$ cat src/rtl/flag_ctrl.sv
// flag_ctrl: processor status flag {Z,N,C,V} write controller.
// Merges masked ALU and mul/div flag updates with a one-entry pending buffer,
// saves/restores flags through an interrupt LIFO, and evaluates branch conditions.
module flag_ctrl #(
    parameter int unsigned STACK_DEPTH = 4
) (
    input  logic                               clk,
    input  logic                               reset,
    input  logic                               alu_valid,
    input  logic [3:0]                         alu_flags,
    input  logic [3:0]                         alu_mask,
    output logic                               alu_ready,
    input  logic                               mul_valid,
    input  logic [3:0]                         mul_flags,
    input  logic [3:0]                         mul_mask,
    output logic                               mul_ready,
    input  logic                               irq_save,
    input  logic                               irq_restore,
    input  logic [3:0]                         cond,
    output logic [3:0]                         flags_out,
    output logic                               cond_true,
    output logic [$clog2(STACK_DEPTH+1)-1:0]   stk_depth,
    output logic                               stk_err
);

    localparam int unsigned DW = $clog2(STACK_DEPTH + 1);
    localparam int unsigned AW = (STACK_DEPTH > 1) ? $clog2(STACK_DEPTH) : 1;

    // Pending mul/div update deferred by a competing writer
    logic          pend_valid;
    logic [3:0]    pend_flags;
    logic [3:0]    pend_mask;
    logic [1:0]    pend_age;

    logic          pend_valid_nxt;
    logic [3:0]    pend_flags_nxt;
    logic [3:0]    pend_mask_nxt;
    logic [1:0]    pend_age_nxt;
    logic [3:0]    flags_nxt;
    logic [DW-1:0] depth_nxt;
    logic          err_nxt;

    logic [3:0]    lifo [STACK_DEPTH];
    logic [3:0]    lifo_top;
    logic          mul_hs;
    logic          forced_drain;
    logic          save_ok;
    logic          restore_ok;
    logic          stk_full;
    logic          stk_empty;

    assign stk_full     = (stk_depth == DW'(STACK_DEPTH));
    assign stk_empty    = (stk_depth == '0);
    assign save_ok      = irq_save && !irq_restore && !stk_full;
    assign restore_ok   = irq_restore && !irq_save && !stk_empty;
    assign forced_drain = pend_valid && (pend_age == 2'd2);
    assign alu_ready    = !forced_drain;
    assign mul_ready    = !pend_valid;
    assign mul_hs       = mul_valid && mul_ready;
    assign lifo_top     = stk_empty ? 4'b0000 : lifo[AW'(stk_depth - DW'(1))];

    // Next-state: write-source arbitration, pending buffer, LIFO depth, error pulse
    always_comb begin
        flags_nxt      = flags_out;
        pend_valid_nxt = pend_valid;
        pend_flags_nxt = pend_flags;
        pend_mask_nxt  = pend_mask;
        pend_age_nxt   = pend_age;
        depth_nxt      = stk_depth;
        err_nxt        = 1'b0;

        if (restore_ok) begin
            flags_nxt = lifo_top;
        end else if (forced_drain) begin
            flags_nxt = (flags_out & ~pend_mask) | (pend_flags & pend_mask);
        end else if (alu_valid) begin
            flags_nxt = (flags_out & ~alu_mask) | (alu_flags & alu_mask);
        end else if (pend_valid) begin
            flags_nxt = (flags_out & ~pend_mask) | (pend_flags & pend_mask);
        end else if (mul_hs) begin
            flags_nxt = (flags_out & ~mul_mask) | (mul_flags & mul_mask);
        end

        if (pend_valid) begin
            pend_age_nxt = (pend_age == 2'd2) ? 2'd2 : pend_age + 2'd1;
            if (!restore_ok && (forced_drain || !alu_valid)) begin
                pend_valid_nxt = 1'b0;
            end
        end

        // Handshake while another source owns the write slot is deferred
        if (mul_hs && (restore_ok || alu_valid)) begin
            pend_valid_nxt = 1'b1;
            pend_flags_nxt = mul_flags;
            pend_mask_nxt  = mul_mask;
            pend_age_nxt   = 2'd0;
        end

        if (save_ok) begin
            depth_nxt = stk_depth + DW'(1);
        end else if (restore_ok) begin
            depth_nxt = stk_depth - DW'(1);
        end

        if (irq_save && irq_restore) begin
            err_nxt = 1'b1;
        end else if (irq_save && stk_full) begin
            err_nxt = 1'b1;
        end else if (irq_restore && stk_empty) begin
            err_nxt = 1'b1;
        end
    end

    // State registers with synchronous reset
    always_ff @(posedge clk) begin
        if (reset) begin
            flags_out  <= 4'b0000;
            pend_valid <= 1'b0;
            pend_flags <= 4'b0000;
            pend_mask  <= 4'b0000;
            pend_age   <= 2'd0;
            stk_depth  <= '0;
            stk_err    <= 1'b0;
        end else begin
            flags_out  <= flags_nxt;
            pend_valid <= pend_valid_nxt;
            pend_flags <= pend_flags_nxt;
            pend_mask  <= pend_mask_nxt;
            pend_age   <= pend_age_nxt;
            stk_depth  <= depth_nxt;
            stk_err    <= err_nxt;
        end
    end

    // LIFO storage; contents are don't-care after reset
    always_ff @(posedge clk) begin
        if (!reset && save_ok) begin
            lifo[AW'(stk_depth)] <= flags_out;
        end
    end

    // Branch condition evaluation against registered flags
    always_comb begin
        cond_true = 1'b0;
        case (cond)
            4'd0:  cond_true = flags_out[3];
            4'd1:  cond_true = !flags_out[3];
            4'd2:  cond_true = flags_out[1];
            4'd3:  cond_true = !flags_out[1];
            4'd4:  cond_true = flags_out[2];
            4'd5:  cond_true = !flags_out[2];
            4'd6:  cond_true = flags_out[0];
            4'd7:  cond_true = !flags_out[0];
            4'd8:  cond_true = flags_out[1] && !flags_out[3];
            4'd9:  cond_true = !flags_out[1] || flags_out[3];
            4'd10: cond_true = (flags_out[2] == flags_out[0]);
            4'd11: cond_true = (flags_out[2] != flags_out[0]);
            4'd12: cond_true = !flags_out[3] && (flags_out[2] == flags_out[0]);
            4'd13: cond_true = flags_out[3] || (flags_out[2] != flags_out[0]);
            4'd14: cond_true = 1'b1;
            default: cond_true = 1'b0;
        endcase
    end

endmodule
$ cat config.mk
export PLATFORM = asap7
export DESIGN_NAME = flag_ctrl
export DESIGN_NICKNAME = d
export VERILOG_FILES = /design/src/rtl/flag_ctrl.sv
export SDC_FILE = /design/constraint.sdc
export NUM_CORES = 1
export LEC_CHECK = 0
export BUFFER_PORTS_ARGS = -buffer_cell BUFx2_ASAP7_75t_R
export CORE_UTILIZATION = 35
export CORNER = WC
export DETAILED_ROUTE_END_ITERATION = 7
export MAX_ROUTING_LAYER = M5
export SETUP_SLACK_MARGIN = 2.0
export SLEW_MARGIN = 10
export SYNTH_ARGS = -nofsm -noshare
export SYNTH_HDL_FRONTEND = slang
export SYNTH_SLANG_ARGS = --single-unit
$ cat constraint.sdc
# times in ps, capacitances in fF
create_clock -name clk -period 355 [get_ports clk]
set_input_delay 17.75 -clock clk [delete_from_list [all_inputs] [get_ports clk]]
set_output_delay 17.75 -clock clk [all_outputs]
set_load 1 [all_outputs]
Word level (Yosys, flattened, before mapping) --
Memory sizes are Yosys's and may differ from the RTL's. Index checks and enable logic that the tools add are counted.
Word-level totals: bits of input ports 26, bits in registers 19, bits in writable memories 16, output and inout port bits 11, memories kept 1
Memories:
- lifo | words 4, width 4, rd ports 1, clocked after Yosys merged registers in 0, write ports 1, RTL line 43 | logic [3:0] lifo [STACK_DEPTH];
Operators by class: reductions and logical operators 36, equal/unequal tests 18, mux-type cells 18, bitwise operators 12, add/subtract/negate cells 3
Operators with widths (count):
- 4-bit equality test, second input constant | 7
- 4-bit bitwise AND | 6
- 4-bit 2-to-1 mux | 6
- 4-bit by 3-bit equality test with 1-bit output, second input constant | 4
- 1-bit one-hot mux with 15 select lines | 1
- 1-bit logical AND | 14
- 1-bit zero test | 13
- 4-bit inverter | 3
- 4-bit OR | 3
- 4-bit by 2-bit equality test with 1-bit output, second input constant | 2
- 1-bit 2-to-1 mux | 8
- 3-bit 2-to-1 mux | 2
- 5-bit nonzero test | 1
- 4-bit by 1-bit equality test with 1-bit output, second input constant | 1
- 4-bit zero test | 1
- 1-bit logical OR | 4
- 3-bit by 1-bit adder with 3-bit output, second input constant | 1
- 3-bit equality test, second input constant | 1
- 3-bit zero test | 1
- 3-bit by 1-bit subtractor with 3-bit output, second input constant | 1
- 2-bit by 1-bit adder with 2-bit output, second input constant | 1
- 2-bit equality test, second input constant | 1
- 2-bit 2-to-1 mux | 1
- 2-bit nonzero test | 1
- other kinds (3) | 3

Logic depth before layout (Yosys ltp) --
Gate-level depths: netlist (run 1).
word-level depth 8, depth in mapped cells 9, mapped depth without buffers 5

Worst setup path after synthesis (run 1) --
No wires, ideal clock.
kind reg-to-reg, start reg stk_depth[2], end reg pend_flags[3], library setup time 7.9 ps, required time 347.1 ps, period minus slack after synthesis 412.3 ps, cell stages (with the launch flop) 9, slack -57.3 ps, data arrival time 404.4 ps, path buffers 4, cell sequence DFFHQNx1 -> AND3x2 -> OR3x1 -> BUFx6f -> AO21x1 -> BUFx6f -> BUFx12f -> OA211x2 -> BUFx6f
On the way: cells in the longest elaborated chain, start to end 5
Ends and longest elaborated chain:
- start: declaration | RTL line 22 | output logic [$clog2(STACK_DEPTH+1)-1:0] stk_depth,
- start signal: assignment | RTL line 130 | stk_depth <= depth_nxt;
- 3-bit zero test | RTL line 53 | assign stk_empty = (stk_depth == '0);
- 1-bit zero test | RTL line 55 | assign restore_ok = irq_restore && !irq_save && !stk_empty;
- 1-bit logical AND | RTL line 55
- 1-bit logical OR | RTL line 92 | if (mul_hs && (restore_ok || alu_valid)) begin
- 1-bit logical AND | RTL line 92
- end signal: assignment | RTL line 127 | pend_flags <= pend_flags_nxt;
- end: declaration | RTL line 31 | logic [3:0] pend_flags;
No other way between the ends. A chain may end at the register's enable or synchronous reset.

Final worst setup path (run 1) --
start reg flags_out[2], end out cond_true
On the way: cells in the longest elaborated chain, start to end 3, elaborated cells between the ends (all ways) 6
Ends and longest elaborated chain:
- start: declaration | RTL line 20 | output logic [3:0] flags_out,
- start signal: assignment | RTL line 125 | flags_out <= flags_nxt;
- 1-bit inequality test or 1-bit equality test (tied branches)
- 1-bit logical OR or 1-bit logical AND (tied branches) | RTL line 159, 158
- 1-bit one-hot mux with 15 select lines * | RTL line 145 | case (cond)
- end: declaration | RTL line 21 | output logic cond_true,
Every way passes the cells marked *; elsewhere a longest branch is shown, timed or not.

==> results.md, run 1 <==
- Sum of negative setup slack: -90.4 ps
- PortBufs: 36
- Power Density: roughly 7100 nW/um^2
- Routability cong.: between 0.5 and 0.6
- Reg-to-Reg Start: stk_depth[1]
- Hold Vio Cnt, Final: 0
- DRC: 0
- Drt via density: 6.18
- Synthesized cell area: between 30 and 40 um^2
- Syn-to-layout area delta: 18.4%
- Root buf cell: BUFx2
- Seq/Total Area, Yosys: 31.8%
- R2R depth: 6
- End of the worst register-to-register path: pend_mask[3]
- Post-Place Cells: 368
- RSZ-0062 raised after global routing: true
- Clk sinks: 35
- Fill count: roughly 490
- DIE HEIGHT: roughly 12 um
- Synth Register Bits: 35
- Setup crit end: cond_true
- Leak: about 0.45 uW
- Nets: approximately 350
- Worst skew pair latency: 82 ps
- Tot GR Track Use: about 7.3%
- Most crowded layer after global routing: M2
- Routed vias: about 2400
- Cells after Synth: approximately 270
- ANT nets after route: 0
- Ys Warns: 1
- M3 Use GR: a little under an eighth
- Multi-input logic area: between 15 and 20 um^2
- Share of layout cells above drive strength 1: 48.4%
- Post-route insts no fill: between 300 and 400
- Grt ovf: 0
- CTS tree: built
- Routing usage on M2: about 13%
- Final Power: between 200 and 300 uW
- Period Utilization, post-route: 125%
- First-pass GRT wire length: just under 1 mm
- Largest net degree at the start of global routing: 26
- Worst Setup SP: flags_out[2]
- Commonest non-fill, non-tap cell in the layout: BUFx2
- WP data arrival: about 430 ps
- Largest cells by area after synthesis: DFFHQNx1 (32%), NAND2x1 (10%), OA211x2 (9.1%)
- HP Class: primary input to flop
- Failing checks: negative setup slack
- Hpwl dp: ~480 um
- Wire length per cell: ~1.6 um
- Final worst slack: -88.4 ps
- Critical Path Fanout Max: 4
- Layout Skew: just over 10 ps
- Final Max Slew Viols: 0
- Sequential standard cell area: 10.2 um^2
- Clock Pin Slew Worst Setup and Hold Paths: 55 ps
- H-tree level count: 2
- Max Cap Violations: 0
- Post-synth cell types: 24
- Register-to-Register Setup Slack: -0.9 ps
- Row cnt: 35
- Max frequency: roughly 2300 MHz
- Share of the synthesized area in the top cell type: 31.8%
- Vias in the first global route: roughly 2300
- Minimum clock period: approximately 440 ps
- Avg Synthesized Cell Area: 0.120 um^2
- Kind of start point of the critical path: flop
- Die width: between 10 and 15 um
- Critical Path End Type: output port
- I/O pins: 37
- Leading area contributor after synthesis: DFFHQNx1
- 1st-pass router iterations: 4
- Slew headroom: between 60% and 70%
- M4 Use GR: 1.28%
- Most frequent cells in the layout: BUFx2 (68), NAND2x1 (35), DFFHQNx1 (35)
- Worst-case vdd ir drop: 2.12 mV
- Worst slew pin tran: around 110 ps
- Status: complete, but fails checks
- Final setup violation count: 4
- Req. time, crit path: ~340 ps
- Diodes inserted: 0
- Routed WL: between 600 and 700 um
- Core area: around 90 um^2
- Initial DRC count: 74
- Clock Tree Buf Depth: 2
- DIE AREA: between 100 and 150 um^2
- TritonCTS Buffers: 5
- Final Util: a little over two fifths
- Starting density of the core: 35.7%
- Critical setup path kind: flop to output port
- Synthesized Nets: ~290
[routing by layer]
layer,wire (um),up-vias
M3,301,89
M7,0,-
M5,30,0
M4,29,26
M2,258,1287
M1,-,1009
M6,0,0
[registers in the layout, summed over array words and instances, names as in the netlist]
signal      count
lifo           16
pend_valid      1
pend_age        2
stk_err         1
pend_flags      4
stk_depth       3
pend_mask       4
flags_out       4
[what timing repair did]
action / CTS / global route
cloned: 0 / 1
endpoints found under the setup margin: 4 / 22
hold endpoints to repair: 9 / 1
hold buffers: 11 / 1
pin swaps: 4 / 11
setup buffers: 2 / 0
resized for setup: 4 / 11
[area by class of cell]
class | instances | area share, %
tap | 70 | 5.37
timing repair buffer | 73 | 15.0
multi-input combinational | 176 | 47.0
sequential | 35 | 26.9
inverter | 28 | 3.30
clock buffer | 6 | 2.11
clock inverter | 2 | 0.384
[power breakdown]
group / leakage (uW) / internal (uW) / switching [uW]
Sequential: 0.103 / 114 / 8.81
Combinational: 0.330 / 46.2 / 32.4
Clock: 0.0167 / 35.3 / 33.0
Total: 0.450 / 196 / 74.2
[cell families after synthesis]
kind of cell | share of synthesized area [%]
flip-flops | 31.8
AO/OA/AOI/OAI | 27.2
AND/OR/NAND/NOR | 25.4
buffers and inverters | 13.0
XOR/XNOR | 2.50
[cell usage after synthesis]
library cell  instances
AND4x1                5
AND2x2               10
AND3x1               11
AND3x2                1
INVx1                28
BUFx6f               10
XOR2x2                2
NAND2x1              37
OA211x2              25
AO31x2                1
OR4x1                 2
AOI21x1               1
OA21x2               25
NOR2x1                6
XNOR2x2               3
AO22x1                1
AO221x1               4
BUFx12f               1
OA31x2                1
DFFHQNx1             35
BUFx2                17
OR3x1                20
AO21x1               16
OAI21x1               5
[worst min path at each step]
stage	start	end	slack, ps	depth (start not counted)
2_1_floorplan	reset	pend_valid	9	1
6_report	mul_flags[2]	pend_flags[2]	7	3
4_1_cts	irq_restore	stk_err	2	3
3_3_place_gp	reset	pend_valid	42	2
5_1_grt	mul_flags[2]	pend_flags[2]	4	3
3_5_place_dp	reset	pend_valid	42	2
[critical path: stages (launching register included)]
cell and delay [ps]:
DFFHQNx1 92, XNOR2x2 67, OR3x1 44, AND4x1 26, OA211x2 47, OR3x1 42
BUFx3 28
[metrics by stage]
step | hold WS (ps) | area (um^2) | setup WS, ps
4_1_cts | 1.85 | 37.7 | -91.6
3_5_place_dp | 41.7 | 35.7 | -3.23
2_1_floorplan | 9.07 | 32.2 | -57.0
3_3_place_gp | 42.3 | 35.7 | -3.07
6_report | 7.44 | 38.0 | -88.4
5_1_grt | 4.09 | 38.0 | -104
Note: power is estimated with default switching activity, not from simulation.
==> inputs of run 2 (changes only) <==
--- a/config.mk
+++ b/config.mk
@@ -10,6 +10,7 @@
 export CORNER = WC
 export DETAILED_ROUTE_END_ITERATION = 7
 export MAX_ROUTING_LAYER = M5
+export RECOVER_POWER = 50
 export SETUP_SLACK_MARGIN = 2.0
 export SLEW_MARGIN = 10
 export SYNTH_ARGS = -nofsm -noshare
==> results.md, run 2 (synthesis results as in run 1) <==
- Status: complete, but fails checks
- Failing checks: negative setup slack
- Routability cong.: 0.589 (unchanged)
- CTS tree: built
- Power Density: 7130 nW/um^2 (+0.18%)
- Root buf cell: BUFx2
- Worst Setup SP: flags_out[2]
- 1st-pass router iterations: 4 (unchanged)
- Drt via density: 6.18 (about the same)
- Final worst slack: -88.7 ps (-0.253 ps)
- Critical Path End Type: output port
- Worst Path Buf+Inv: 1 (unchanged)
- Hpwl dp: 476 um (unchanged)
- WP depth: 6 (unchanged)
- Tot GR Track Use: 7.34% (unchanged)
- Starting density of the core: 35.7% (unchanged)
- Grt ovf: 0 (unchanged)
- Initial DRC count: 74 (unchanged)
- Max incr delay on CP: 92 ps (about the same)
- Wire length per cell: 1.58 um (-0.32%)
- Clock Pin Slew Worst Setup and Hold Paths: 55 ps (about the same)
- Reg-to-Reg Start: stk_depth[1]
- PortBufs: 36 (unchanged)
- Commonest non-fill, non-tap cell in the layout: BUFx2
- Kind of start point of the critical path: flop
- DIE HEIGHT: 11.6 um (unchanged)
- Final setup violation count: 13 (+9)
- CP dominant cell by count: OR3x1
- End of the worst register-to-register path: flags_out[3]
- Post-route insts no fill: 390 (unchanged)
- DIE AREA: 134 um^2 (unchanged)
- H-tree level count: 2 (unchanged)
- Nets: 345 (unchanged)
- Post-Place Cells: 368 (unchanged)
- Worst skew pair latency: 82 ps (about the same)
- Sum of negative setup slack: -171 ps (-80.9 ps)
- Routed WL: 617 um (-0.32%)
- Share of layout cells above drive strength 1: 48.1% (-0.31 points)
- Most frequent cells in the layout: BUFx2 (71), NAND2x1 (35), DFFHQNx1 (35)
- Leak: 0.447 uW (-0.66%)
- Register-to-Register Setup Slack: -19 ps (-18 ps)
- Die width: 11.6 um (unchanged)
- Clk sinks: 35 (unchanged)
- First-pass GRT wire length: 995 um (unchanged)
- Routed vias: 2410 (-0.041%)
- Worst slew pin tran: 149 ps (+37.8 ps)
- WP data arrival: 426 ps (about the same)
- Largest register FFs: 16 (unchanged)
- Clock Tree Buf Depth: 2 (unchanged)
- Slew headroom: 53.6% (-12 points)
- DRC: 0 (unchanged)
- Max frequency: 2250 MHz (about the same)
- Hold Vio Cnt, Final: 0 (unchanged)
- Critical setup path kind: flop to output port
- CP top delay family: simple AND/OR/NAND/NOR gates
- TritonCTS Buffers: 5 (unchanged)
- Period Utilization, post-route: 125% (about the same)
- Worst path slowest cell: DFFHQNx1
- Min Hold Slack: 7.60 ps (+0.167 ps)
- Setup crit end: cond_true
- Place WS: -3.23 ps (unchanged)
- Diodes inserted: 0 (unchanged)
- Max Cap Violations: 0 (unchanged)
- Worst-case vdd ir drop: 2.16 mV (+1.9%)
- I/O pins: 37 (unchanged)
- Minimum clock period: 444 ps (+0.253 ps)
- RSZ-0062 raised after global routing: true
- Row cnt: 35 (unchanged)
- Core area: 89.8 um^2 (unchanged)
- Layout Skew: 10.2 ps (+0.0972 ps)
- Cell Chain, Critical Path: XNOR2x2 > OR3x1 > AND4x1 > OA211x2 > OR3x1 > BUFx3
- Req. time, crit path: 337 ps (about the same)
- R2R depth: 5 (-1)
- Top reg by flops: lifo
- Vias in the first global route: 2279 (unchanged)
- Largest net degree at the start of global routing: 26 (unchanged)
- HP Class: primary input to flop
- Syn-to-layout area delta: 18.1%
- Critical Path Fanout Max: 4 (unchanged)
- ANT nets after route: 0 (unchanged)
- Final Max Slew Viols: 0 (unchanged)
## run 2: cell count changes in the layout (fill, tap and decap cells not counted)
cell    previous run  this run
BUFx3              5         3
AO21x2             1         0
BUFx2             68        71
AO21x1            15        16
BUFx4f             2         1
## run 2: metrics by stage
stage | cell area, um^2 | utilization (%) | total power, uW
after floorplan | 32.2 | - | 191
after global placement | 35.7 | 39.8 | 202
after detailed placement | 35.7 | 39.8 | 202
after CTS | 37.7 | 42.0 | 271
after global routing | 37.9 | 42.2 | 279
final | 37.9 | 42.2 | 270
## run 2: worst min-delay path by stage
stage | end | cells past startpoint | slack, ps | from
5_1_grt | pend_flags[2] | 3 | 4 | mul_flags[2]
3_5_place_dp | pend_valid | 2 | 42 | reset
3_3_place_gp | pend_valid | 2 | 42 | reset
4_1_cts | stk_err | 3 | 2 | irq_restore
6_report | pend_flags[2] | 3 | 8 | mul_flags[2]
2_1_floorplan | pend_valid | 1 | 9 | reset
## run 2: power by group
group	leakage (uW)	internal (uW)	switching, uW	total [uW]
logic	0.327	45.9	32.4	78.6
registers	0.103	114	8.79	123
clock network	0.0167	35.3	33.2	68.5
## run 2: worst reg2reg max path: cells and delay by family, from the launching register on
| family | cells | stage delay (ps) |
|---|---|---|
| buffers and inverters | 1 | 92 |
| flip-flops | 1 | 91 |
| AO/OA/AOI/OAI | 2 | 113 |
| AND/OR/NAND/NOR | 2 | 77 |
## run 2: what timing repair did
action                                  CTS  global route
resized for setup                         4            11
hold buffers                             11             1
endpoints found under the hold margin     9             1
pin swaps                                 4            11
cloned                                    0             1
setup buffers                             2             0
endpoints found under the setup margin    4            22
## run 2: cell type report
| class | count | area (um^2) |
|---|---|---|
| Clock inverter | 2 | 0.146 |
| Tap cell | 70 | 2.04 |
| Inverter | 28 | 1.25 |
| Sequential cell | 35 | 10.2 |
| Timing Repair Buffer | 73 | 5.63 |
| Clock buffer | 6 | 0.802 |
| Fill cell | 488 | 51.9 |
| Multi-Input combinational cell | 176 | 17.8 |
## run 2: routing by layer
metal / wire (um) / global-route usage, % / up-vias
M1: - / - / 1009
M2: 257 / 12.7 / 1280
M3: 298 / 11.4 / 95
M4: 30 / 1.28 / 26
M5: 30 / 1.94 / 0
M6: 0 / - / 0
M7: 0 / - / -
==> inputs of run 3 (changes only) <==
--- a/config.mk
+++ b/config.mk
@@ -12,6 +12,7 @@
 export MAX_ROUTING_LAYER = M5
 export RECOVER_POWER = 50
 export SETUP_SLACK_MARGIN = 2.0
+export SKIP_CTS_REPAIR_TIMING = 1
 export SLEW_MARGIN = 10
 export SYNTH_ARGS = -nofsm -noshare
 export SYNTH_HDL_FRONTEND = slang
==> constraint.sdc (replaced) <==
# times in ps, capacitances in fF
create_clock -name clk -period 370 [get_ports clk]
set_input_delay 18.5 -clock clk [delete_from_list [all_inputs] [get_ports clk]]
set_output_delay 18.5 -clock clk [all_outputs]
set_load 1 [all_outputs]
==> results.md, run 3 (synthesis results as in run 1) <==
- Status: complete, but fails checks
- Failing checks: negative setup slack
- Starting density of the core: 35.7% (unchanged)
- Period Utilization, post-route: 119%
- Drt via density: 6.16 (-0.38%)
- Worst slew pin tran: 118 ps (-30.2 ps)
- Critical setup path kind: flop to output port
- Nets: 341 (-1.2%)
- RSZ-0062 raised after global routing: true
- Routed vias: 2364 (-1.9%)
- Setup crit end: cond_true
- CTS tree: built
- Routed M4 length: 32 um (+6.7%)
- Die width: 11.6 um (unchanged)
- Share of layout cells above drive strength 1: 45.2% (-2.9 points)
- Minimum clock period: approximately 440 ps
- M3 Wirelength: 278 um (-6.7%)
- Top reg by flops: lifo
- Tot GR Track Use: 7.22% (-0.11 points)
- HP Class: primary input to flop
- Clock Tree Buf Depth: 2 (unchanged)
- Hpwl dp: 466 um (-2.0%)
- TritonCTS Buffers: 5 (unchanged)
- End of the worst register-to-register path: pend_flags[2]
- Largest net degree at the start of global routing: 20 (-23%)
- Register-to-Register Setup Slack: -2 ps (+17 ps)
- Hold Vio Cnt, Final: 0 (unchanged)
- Fill count: 500 (+2.5%)
- Worst Setup SP: flags_out[2]
- 1st-pass router iterations: 2 (-2)
- H-tree level count: 2 (unchanged)
- Core area: 89.8 um^2 (unchanged)
- First-pass GRT wire length: 986 um (-0.90%)
- Reg-to-Reg Start: stk_depth[1]
- Vias in the first global route: 2173 (-4.7%)
- Sum of negative setup slack: -74.7 ps (+96.5 ps)
- Critical Path End Type: output port
- Wire length per cell: 1.57 um (-0.58%)
- I/O pins: 37 (unchanged)
- Final worst slack: -68.7 ps (+19.9 ps)
- Initial DRC count: 62 (-16%)
- Grt ovf: 0 (unchanged)
- Max frequency: 2280 MHz
- Max Cap Violations: 0 (unchanged)
- Row cnt: 35 (unchanged)
- Final Max Slew Viols: 0 (unchanged)
- Clock Pin Slew Worst Setup and Hold Paths: 48 ps (-7 ps)
- DRC: 0 (unchanged)
- Diodes inserted: 0 (unchanged)
- Critical Path Fanout Max: 4 (unchanged)
- Min Hold Slack: 8.56 ps (+0.958 ps)
- Power Density: 6310 nW/um^2 (-12%)
- Req. time, crit path: 352 ps (+14 ps)
- Worst-case vdd ir drop: 1.51 mV (-30%)
- Kind of start point of the critical path: flop
- Root buf cell: BUFx2
- Syn-to-layout area delta: 14.3%
- Routability cong.: 0.576 (-2.2%)
- Hold Path Depth: 3 (unchanged)
- Routed WL: 604 um (-2.1%)
- ANT nets after route: 0 (unchanged)
- Most frequent cells in the layout: BUFx2 (71), NAND2x1 (37), DFFHQNx1 (35)
- DRT M2 WL: 266 um (+3.5%)
- Place WS: 10.7 ps (+13.9 ps)
- Layout Skew: 7.64 ps (-2.61 ps)
- Commonest non-fill, non-tap cell in the layout: BUFx2
- PortBufs: 36 (unchanged)
- WP data arrival: 420 ps (-6 ps)
- Final setup violation count: 5 (-8)
- Leak: 0.418 uW (-6.4%)
- Clk sinks: 35 (unchanged)
- Largest register FFs: 16 (unchanged)
- Worst skew pair latency: 76 ps (-6 ps)
- R2R depth: 6 (+1)
- DIE HEIGHT: 11.6 um (unchanged)
- Slew headroom: 63.0% (+9.4 points)
- DIE AREA: 134 um^2 (unchanged)
-- run 3: changes by cell type in the layout (fill, tap and decap cells not counted), sizes merged --
cell  delta
INV      -2
BUF      -4
-- run 3: worst min path at each step --
stage,slack [ps],from,to
2_1_floorplan,10,reset,pend_valid
3_3_place_gp,43,reset,pend_valid
3_5_place_dp,43,reset,pend_valid
4_1_cts,-49,reset,pend_valid
5_1_grt,4,irq_restore,stk_err
6_report,9,irq_restore,stk_err
-- run 3: metal layers --
| layer | global-route usage, % | vias to the layer above | part of all wire [%] |
|---|---|---|---|
| M7 | - | - | 0 |
| M6 | - | 0 | 0 |
| M5 | 1.66 | 0 | 4.3 |
| M4 | 1.69 | 23 | 5.3 |
| M3 | 10.5 | 97 | 46 |
| M2 | 13.2 | 1245 | 44 |
| M1 | - | 999 | - |
-- run 3: per-stage QoR --
stage | std cells | total power (uW) | cell area (um^2) | utilization, %
after floorplan | 267 | 183 | 32.1 | -
after global placement | 365 | 192 | 35.3 | 39.3
after detailed placement | 365 | 193 | 35.3 | 39.3
after CTS | 371 | 230 | 35.7 | 39.8
after global routing | 384 | 239 | 36.7 | 40.8
final | 384 | 231 | 36.7 | 40.8
-- run 3: cell type report --
type | instances | area [um^2] | area share [%]
sequential | 35 | 10.2 | 27.8
timing repair buffer | 69 | 5.09 | 13.9
clock buffer | 6 | 0.437 | 1.19
tap | 70 | 2.04 | 5.56
inverter | 28 | 1.22 | 3.34
multi-input combinational | 176 | 17.7 | 48.2
-- run 3: worst max-delay path: stages, from the launching register on --
cell,delay (ps)
DFFHQNx1,91
XNOR2x2,66
OR3x1,44
AND4x1,24
OA211x2,46
OR3x1,45
BUFx3,28
-- run 3: where the power goes --
| part | internal (uW) | leakage (uW) | switching [uW] |
|---|---|---|---|
| logic | 42.5 | 0.309 | 29.9 |
| clock network | 12.9 | 0.00566 | 27.3 |
| registers | 110 | 0.103 | 8.71 |
